[src/rtl/psum_pkg.sv]
// Shared psum types and the accumulate/saturate helper.
// Optional saturation is enabled by defining PSUM_ACCUM_SAT_EN.
package psum_pkg;

  localparam int DEF_PSUM_W = 48;
  localparam int DEF_MEM_W  = 64;

  typedef logic signed [DEF_PSUM_W-1:0] psum_t;

  localparam psum_t PSUM_MAX = {1'b0, {(DEF_PSUM_W-1){1'b1}}};
  localparam psum_t PSUM_MIN = {1'b1, {(DEF_PSUM_W-1){1'b0}}};

  // Signed overflow: operands agree in sign but the wrapped sum does not.
  function automatic logic psum_ovf(psum_t a, psum_t b);
    psum_t s;
    s = a + b;
    return (a[DEF_PSUM_W-1] == b[DEF_PSUM_W-1]) && (s[DEF_PSUM_W-1] != a[DEF_PSUM_W-1]);
  endfunction

  function automatic psum_t psum_add(psum_t a, psum_t b);
    psum_t s;
    s = a + b;
`ifdef PSUM_ACCUM_SAT_EN
    if (psum_ovf(a, b)) s = a[DEF_PSUM_W-1] ? PSUM_MIN : PSUM_MAX;
`endif
    return s;
  endfunction

endpackage

[src/rtl/psum_fwd_sel.sv]
// Old-value select for the accumulate stage: first-pass zero, then
// forwarding from the two younger writes, else the bank read data.
module psum_fwd_sel
  import psum_pkg::*;
#(
  parameter int PSUM_W = DEF_PSUM_W,
  parameter int ADDR_W = 32
) (
  input  logic              first,
  input  logic [ADDR_W-1:0] s1_addr,
  input  logic              s2_vld,
  input  logic [ADDR_W-1:0] s2_addr,
  input  logic [PSUM_W-1:0] s2_data,
  input  logic              s3_vld,
  input  logic [ADDR_W-1:0] s3_addr,
  input  logic [PSUM_W-1:0] s3_data,
  input  logic [PSUM_W-1:0] rd_data,
  output logic [PSUM_W-1:0] old
);

  always_comb begin
    old = rd_data;
    if (first)                              old = '0;
    else if (s2_vld && s2_addr == s1_addr)  old = s2_data;
    else if (s3_vld && s3_addr == s1_addr)  old = s3_data;
  end

endmodule

[src/rtl/psum_accum.sv]
// Per-row psum read-modify-write accumulator in front of a read-first bank.
// Define PSUM_ACCUM_SAT_EN for saturating sums and a sticky sat_flag.
module psum_accum
  import psum_pkg::*;
#(
  parameter int PSUM_W = DEF_PSUM_W,
  parameter int MEM_W  = DEF_MEM_W,
  parameter int ADDR_W = 32
) (
  input  logic               clk,
  input  logic               rst_n,
  input  logic               in_valid,
  input  logic               in_first,
  input  logic [ADDR_W-1:0]  in_addr,
  input  logic [PSUM_W-1:0]  in_psum,
  input  logic               clr_count,
  output logic [ADDR_W-1:0]  mem_rd_addr,
  input  logic [MEM_W-1:0]   mem_rd_data,
  output logic [MEM_W/8-1:0] mem_we,
  output logic [ADDR_W-1:0]  mem_wr_addr,
  output logic [MEM_W-1:0]   mem_wr_data,
  output logic               busy,
  output logic [31:0]        wr_count,
  output logic               sat_flag
);

  localparam int STAGES = 2;
  localparam int BE_W   = MEM_W/8;
  localparam logic [BE_W-1:0] WE_MASK = {BE_W{1'b1}} >> ((MEM_W-PSUM_W)/8);

  // vld_pipe[0]=S1, [1]=S2 (write on the bus), [2]=S3 (forwarding only)
  logic [STAGES:0]   vld_pipe;
  logic              s1_first;
  logic [ADDR_W-1:0] s1_addr, s2_addr, s3_addr;
  logic [PSUM_W-1:0] s1_psum, s2_data, s3_data;
  logic [PSUM_W-1:0] old, sum;
  psum_t             op_a, op_b;

  logic unused_rd_hi;
  assign unused_rd_hi = ^mem_rd_data[MEM_W-1:PSUM_W];

  assign mem_rd_addr = in_addr;

  psum_fwd_sel #(.PSUM_W(PSUM_W), .ADDR_W(ADDR_W)) u_fwd (
    .first   (s1_first),
    .s1_addr (s1_addr),
    .s2_vld  (vld_pipe[1]),
    .s2_addr (s2_addr),
    .s2_data (s2_data),
    .s3_vld  (vld_pipe[2]),
    .s3_addr (s3_addr),
    .s3_data (s3_data),
    .rd_data (mem_rd_data[PSUM_W-1:0]),
    .old     (old)
  );

  assign op_a = psum_t'(old);
  assign op_b = psum_t'(s1_psum);
  assign sum  = PSUM_W'(psum_add(op_a, op_b));

  always_ff @(posedge clk) begin
    if (!rst_n) begin
      vld_pipe <= '0;
      s2_addr  <= '0;
      s2_data  <= '0;
      wr_count <= '0;
    end else begin
      vld_pipe <= {vld_pipe[STAGES-1:0], in_valid};
      if (vld_pipe[0]) begin
        s2_addr <= s1_addr;
        s2_data <= sum;
      end
      if (clr_count)        wr_count <= '0;
      else if (vld_pipe[1]) wr_count <= wr_count + 32'd1;
    end
  end

  // Datapath-only registers; their valids qualify them.
  always_ff @(posedge clk) begin
    if (in_valid) begin
      s1_first <= in_first;
      s1_addr  <= in_addr;
      s1_psum  <= in_psum;
    end
    if (vld_pipe[1]) begin
      s3_addr <= s2_addr;
      s3_data <= s2_data;
    end
  end

`ifdef PSUM_ACCUM_SAT_EN
  always_ff @(posedge clk) begin
    if (!rst_n)                                         sat_flag <= 1'b0;
    else if (vld_pipe[0] && psum_ovf(op_a, op_b))       sat_flag <= 1'b1;
  end
`else
  assign sat_flag = 1'b0;
`endif

  assign mem_we      = vld_pipe[1] ? WE_MASK : '0;
  assign mem_wr_addr = s2_addr;
  assign mem_wr_data = MEM_W'(s2_data);
  assign busy        = in_valid | vld_pipe[0] | vld_pipe[1];

endmodule
[config.mk]
export PLATFORM = ihp-sg13g2
export DESIGN_NAME = psum_accum
export DESIGN_NICKNAME = d
export VERILOG_FILES = /design/src/rtl/psum_pkg.sv /design/src/rtl/psum_fwd_sel.sv /design/src/rtl/psum_accum.sv
export SDC_FILE = /design/constraint.sdc
export NUM_CORES = 1
export LEC_CHECK = 0
export BUFFER_PORTS_ARGS = -buffer_cell sg13g2_buf_2
export CAP_MARGIN = 20
export CORE_ASPECT_RATIO = 2
export CORE_MARGIN = 24
export CORE_UTILIZATION = 60
export DETAILED_ROUTE_END_ITERATION = 8
export PLACE_DENSITY = 0.95
export SLEW_MARGIN = 20
export SYNTH_ARGS = -nofsm -noshare
export SYNTH_HDL_FRONTEND = slang
export SYNTH_SLANG_ARGS = --single-unit
[constraint.sdc]
create_clock -name clk -period 6 [get_ports clk]
set_input_delay 1.2 -clock clk [delete_from_list [all_inputs] [get_ports clk]]
set_output_delay 1.2 -clock clk [all_outputs]
set_load 0.05 [all_outputs]
==> run_results.csv, run 1 <==
group,metric,value,unit
status,status,"finished clean",
worst_hold_path,worstHoldPathType,"reg -> reg",
die,num_rows,83,
setup_path,slowest_delay,0.51,ns
synth,synth_flop_cell,"dfrbpq_1",
setup_path,r2r_setup_slack,0.82,ns
synth,synth.distinct_cells,37,
setup_path,cp-start-kind,"register",
sta,finalHoldViolCount,0,
cells_and_area,fin_nets,2533,
setup_path,crit_type,"reg -> reg",
routing,post-route-drc-count,0,
cts,cts.path.max_buffers,3,
worst_hold_path,hold_start,"s3_data[20]",
sta,relSlewSlack,0.7678,
pwr,p_per_area,147.3,nW/um^2
sta,setup_viol,0,
setup_path,cp-end-kind,"register",
sta,rsz0062_at_grt,"false",
cts,clock-sinks,276,
place,place_hpwl,60060,um
cts,cts-root-buf,"buf_16",
worst_hold_path,min_path_cells,2,
setup_path,reg2reg_to,"s2_data[47]",
setup_path,worst-endpoint-required,6.15,ns
routing,dr.pass1.iters,5,
synth,yosysTopAreaCellShare,0.4444,
sta,fin_setup_tns,0,ns
routing,vias,15620,
cts,cts_tree,"done",
grt,grt_max_degree,9,
sta,fanout_violations,0,
synth,yosysWarnings,1,
synth,synth-seq-cells,276,
cts,cts_setup_buffers,0,
die,die_h,366.5,um
sta,fmax,192.9,MHz
run,cap_violations,0,
setup_path,worstPathCellList,"xor2_1, nor3_1, nand3_1, or4_1, buf_1, a221oi_1, o21ai_1, a21o_1, a22oi_1, a221oi_1, nand2b_1, a221oi_1, a21o_2, nor3_1, nor4_2, a221oi_1, nor4_2, a21oi_2, mux2_1, nor2_2",
grt,grt_pass1_vias,14600,
cts,cts_resized,0,
cts,path_clk_slew,0.02,ns
die,initial_core_util,0.6103,
pwr,ir_drop,0.003675,V
grt,grt_usage,0.1335,
setup_path,critPathMaxFanout,8,
pwr,p_leak,1151,nW
cells_and_area,final_cell_mix,"buf_2, dfrbpq_1, tiehi, nand2_1",
cells_and_area,layout_commonest_cell,"buf_2",
cts,holdBufCountCts,0,
grt,antenna_found_initial,0,
synth,synth_top_area_cell,"dfrbpq_1",
grt,grt.overflow.total,0,
synth,netlist_area,30420,um^2
sta,maxSlewViolCount,0,
setup_path,reg2reg_depth,20,
synth,syn_inst,1908,
cells_and_area,areaGrowthSynthToFinish,18.12,%
routing,vias_per_cell,6.540,
setup_path,timing.critical_path.mode_cell,"a221oi_1",
setup_path,path_buf_inv,1,
setup_path,cp_num_cells,20,
sta,finalCriticalPeriod,5.183,ns
synth,ys_seq_area_frac,0.4444,
routing,routed-wl-metal3,30480,um
routing,metal4_length,9163,um
sta,fin_skew,0.006196,ns
cells_and_area,fin_util,0.7210,
die,ios,319,
routing,routed_wl,78090,um
die,die_area,75940,um^2
cts,clock_latency,0.27,ns
synth,avgSynthCellArea,15.95,um^2
place,port_buffers,283,
cts,cts_max_level,3,
cts,cts_inserted_buffers,44,
sta,finalCritPeriodShare,0.8639,
place,gp_congestion,0.5831,
grt,grt_pass1_wl,113800,um
routing,routedWlPerCell,32.70,um
synth,synthTopCellsByArea,"dfrbpq_1, mux2_1, xnor2_1",
die,core,49850,um^2
sta,worstMarginPinSlew,0.5823,ns
setup_path,rr_startpoint,"s1_addr[1]",
routing,postRouteAntennaNets,0,
die,n_tap_cell,0,
setup_path,cp.arrival,5.33,ns
worst_hold_path,whs_endpoint,"s3_data[20]",
cells_and_area,diodes,0,
routing,metal2Wirelength,38250,um
cells_and_area,drive_gt1_frac,0.1474,
setup_path,cpMaxStageDelayCell,"nor3_1",
routing,drt-initial-drc-count,1356,
die,die-width,207.2,um
setup_path,path_delay_family,"simple AND/OR/NAND/NOR gates",
-- per-layer routing --
layer	GRT usage	vias up	share of wire
Metal3	0.1783	1169	0.39
Metal5	0	-	0.0025
Metal4	0.02231	46	0.12
Metal1	-	7288	-
Metal2	0.3542	7114	0.49
-- cells in the mapped netlist, types with 4 or more instances --
| cell type | n |
|---|---|
| nand2_1 | 216 |
| a21oi_1 | 110 |
| inv_1 | 61 |
| nand4_1 | 42 |
| dfrbpq_1 | 276 |
| nor4_2 | 7 |
| a22oi_1 | 21 |
| o21ai_1 | 108 |
| xor2_1 | 47 |
| nand3b_1 | 4 |
| nor2_2 | 5 |
| or4_1 | 4 |
| xnor2_1 | 126 |
| nor3_1 | 49 |
| and2_1 | 40 |
| or3_1 | 9 |
| mux2_1 | 156 |
| a221oi_1 | 49 |
| and3_1 | 7 |
| buf_4 | 22 |
| nor2b_1 | 13 |
| nand2b_1 | 33 |
| and4_1 | 8 |
| nor2_1 | 156 |
| nor3_2 | 5 |
| nand3_1 | 39 |
| buf_1 | 188 |
| nor4_1 | 21 |
| buf_2 | 41 |
| or2_1 | 21 |
| a21o_1 | 14 |
| buf_8 | 5 |
-- final cells by class --
cell class,count,area (um^2)
multi-input cells,1312,14340
fillers,1984,13910
flip-flops and latches,276,13520
repair buffers,394,3373
clock buffers,49,2223
tie cells,295,2141
inverters,61,332.0
clock inverters,1,10.89
-- cells by family after synthesis --
logic type,after synthesis,synth area share
buf+inv,318,0.08385
flops,276,0.4444
compound gates,304,0.1027
xor+xnor,173,0.08254
mux,156,0.09304
simple gates,679,0.1930
other cells,2,0.0004771
-- state kept, by name (all words and copies together), names as in the netlist --
name / cells
s3_data: 48
s3_addr: 32
s1_addr: 32
op_b: 48
wr_count: 32
mem_wr_addr: 32
s1_first: 1
vld_pipe: 3
s2_data: 48
-- worst reg2reg max path: cells and delay by family (launching register included) --
kind / cells / stage delay, ns
multiplexers: 1 / 0.15
flip-flops: 1 / 0.23
AO/OA/AOI/OAI: 9 / 2.10
AND/OR/NAND/NOR: 8 / 2.23
buffers and inverters: 1 / 0.19
XOR/XNOR: 1 / 0.17
-- per-stage QoR --
step | instance area [um^2] | worst slack [ns] | instances | hold slack [ns] | power [mW]
5_1_grt | 35940 | 0.4564 | 2388 | 0.3055 | 5.421
4_1_cts | 35940 | 0.8964 | 2388 | 0.2989 | 5.275
3_3_place_gp | 33700 | 1.186 | 2338 | 0.2827 | 3.471
3_5_place_dp | 33700 | 0.9695 | 2338 | 0.2882 | 3.505
6_report | 35940 | 0.8165 | 2388 | 0.2967 | 5.294
2_1_floorplan | 32550 | 2.493 | 2201 | 0.2713 | 3.317
-- report_power, final --
part           internal (mW)  switching, mW
Combinational          0.276          0.456
Sequential              2.68          0.110
Clock                   1.19          0.580
-- how the worst max path moves through the flow --
stage	from	end	slack, ns
2_1_floorplan	mem_rd_data[0]	s2_data[47]	2.49
3_3_place_gp	s1_addr[21]	s2_data[47]	1.19
3_5_place_dp	s1_addr[1]	s2_data[47]	0.97
4_1_cts	s1_addr[1]	s2_data[47]	0.90
5_1_grt	s1_addr[1]	s2_data[47]	0.46
6_report	s1_addr[1]	s2_data[47]	0.82
Power figures use the tool's default switching activity.
==> run 2: changes to the inputs <==
--- a/config.mk
+++ b/config.mk
@@ -9,9 +9,9 @@
 export CAP_MARGIN = 20
 export CORE_ASPECT_RATIO = 2
 export CORE_MARGIN = 24
-export CORE_UTILIZATION = 60
+export CORE_UTILIZATION = 30
 export DETAILED_ROUTE_END_ITERATION = 8
-export PLACE_DENSITY = 0.95
+export PLACE_DENSITY = 0.6
 export SLEW_MARGIN = 20
 export SYNTH_ARGS = -nofsm -noshare
 export SYNTH_HDL_FRONTEND = slang
==> constraint.sdc (replaced) <==
create_clock -name clk -period 6 [get_ports clk]
set_input_delay 1.2 -clock clk [delete_from_list [all_inputs] [get_ports clk]]
set_output_delay 1.2 -clock clk [all_outputs]
set_load 0.1 [all_outputs]
==> run_results.csv, run 2 (synthesis results as in run 1) <==
group,metric,value,unit
sta,fin_skew,0.009517,ns
cells_and_area,final_cell_mix,"buf_2, dfrbpq_1, tiehi, nand2_1",
setup_path,cp-start-kind,"register",
sta,setup_viol,0,
grt,grt_usage,0.07452,
sta,fmax,216.8,MHz
routing,metal4_length,3105,um
run,cap_violations,0,
routing,routed_wl,79010,um
place,dpl_cell_area,33760,um^2
cts,clock-sinks,276,
grt,grt.overflow.total,0,
routing,routed-wl-metal3,32870,um
setup_path,critPathMaxFanout,8,
die,n_tap_cell,0,
sta,worstMarginPinSlew,0.5418,ns
worst_hold_path,worstHoldPathType,"reg -> reg",
worst_hold_path,min_path_cells,2,
cts,holdBufCountCts,0,
die,die_h,498.4,um
routing,routedWlPerCell,32.99,um
sta,finalCriticalPeriod,4.612,ns
die,initial_core_util,0.3030,
setup_path,crit_end,"s2_data[47]",
place,post-place-ws,1.206,ns
grt,grt_pass1_wl,113100,um
cells_and_area,stdcell_area,35990,um^2
sta,maxSlewViolCount,0,
sta,fanout_violations,0,
cts,cts.path.max_buffers,3,
cells_and_area,layout_commonest_cell,"buf_2",
die,die_area,136100,um^2
setup_path,worst-endpoint-required,6.16,ns
cells_and_area,drive_gt1_frac,0.1470,
routing,dr.pass1.iters,5,
routing,metal2Wirelength,43010,um
sta,relSlewSlack,0.7839,
pwr,ir_drop,0.001756,V
cts,cts_max_level,3,
setup_path,slowest_delay,0.38,ns
die,num_rows,118,
setup_path,cp-end-kind,"register",
setup_path,reg2reg_depth,21,
sta,worst_slack,1.388,ns
sta,finalCritPeriodShare,0.7686,
grt,grt_max_degree,9,
setup_path,rr_startpoint,"s1_addr[6]",
routing,vias_per_cell,5.894,
cts,cts_inserted_buffers,44,
pwr,p_per_area,150.4,nW/um^2
status,status,"finished clean",
setup_path,reg2reg_to,"s2_data[47]",
setup_path,worstSetupStartpoint,"s1_addr[6]",
cts,cts_resized,0,
place,gp_congestion,0.5487,
setup_path,worstPathCellList,"xnor2_1, nand4_1, nor3_1, and4_1, and2_1, buf_1, a221oi_1, buf_1, a21o_1, a221oi_1, and4_1, nand2b_1, a221oi_1, a21o_2, nor3_1, nor4_2, a221oi_1, nor4_2, a21oi_2, mux2_1, nor2_2",
place,port_buffers,283,
setup_path,cp.arrival,4.77,ns
cts,cts_setup_buffers,0,
setup_path,cpMaxStageDelayCell,"a221oi_1",
place,place_hpwl,65310,um
setup_path,r2r_setup_slack,1.39,ns
cells_and_area,fin_util,0.3584,
cts,cts-root-buf,"buf_16",
sta,finalHoldViolCount,0,
cts,path_clk_slew,0.03,ns
pwr,p_leak,4192,nW
sta,fin_setup_tns,0,ns
grt,antenna_found_initial,0,
routing,drt-initial-drc-count,841,
die,die-width,273.2,um
routing,vias,14120,
cells_and_area,fin_nets,2540,
sta,rsz0062_at_grt,"false",
routing,postRouteAntennaNets,0,
die,ios,319,
cells_and_area,diodes,0,
grt,grt_pass1_vias,14160,
routing,post-route-drc-count,0,
cts,cts_tree,"done",
die,core,100400,um^2
setup_path,timing.critical_path.mode_cell,"a221oi_1",
cells_and_area,areaGrowthSynthToFinish,18.29,%
cts,clock_latency,0.28,ns
sta,fin_hold_ws,0.2947,ns
setup_path,crit_type,"reg -> reg",
[run 2: cell types whose count changed in the layout (fill, tap and decap cells not counted)]
| cell | delta |
|---|---|
| buf_1 | +7 |
[run 2: report_power, final]
group	internal (mW)	switching [mW]	total (mW)
Combinational	0.277	0.545	0.822
Clock	1.19	0.614	1.81
Sequential	2.68	0.103	2.78
[run 2: worst min path at each step]
| stage | end | startpoint |
|---|---|---|
| finish | s3_data[1] | s3_data[1] |
| global route | s3_data[1] | s3_data[1] |
| CTS | s3_data[1] | s3_data[1] |
| detailed placement | s3_data[1] | s3_data[1] |
| global placement | s3_data[1] | s3_data[1] |
| floorplan | s3_data[5] | s3_data[5] |
[run 2: layout make-up]
cell class	instances	area, um^2
fillers	6497	64420
multi-input cells	1312	14340
flip-flops and latches	276	13520
repair buffers	401	3424
clock buffers	49	2223
tie cells	295	2141
inverters	61	332.0
clock inverters	1	10.89
[run 2: critical path, delay by kind of cell, from the launching register on]
kind            cells  cell delay, ns
mux                 1            0.15
buf+inv             2            0.42
compound gates      7            1.41
flops               1            0.24
xor+xnor            1            0.32
simple gates       10            1.92
[run 2: per-stage QoR]
| stage | std cells | power, mW |
|---|---|---|
| 6_report | 2395 | 5.412 |
| 5_1_grt | 2395 | 5.588 |
| 4_1_cts | 2395 | 5.436 |
| 3_5_place_dp | 2345 | 3.622 |
| 3_3_place_gp | 2345 | 3.607 |
| 2_1_floorplan | 2201 | 3.419 |
[run 2: routing by layer]
| metal | vias up | track usage | share of wire |
|---|---|---|---|
| Metal5 | - | 0 | 0.00039 |
| Metal4 | 9 | 0.002730 | 0.039 |
| Metal3 | 407 | 0.1100 | 0.42 |
| Metal2 | 6407 | 0.1931 | 0.54 |
| Metal1 | 7292 | - | - |
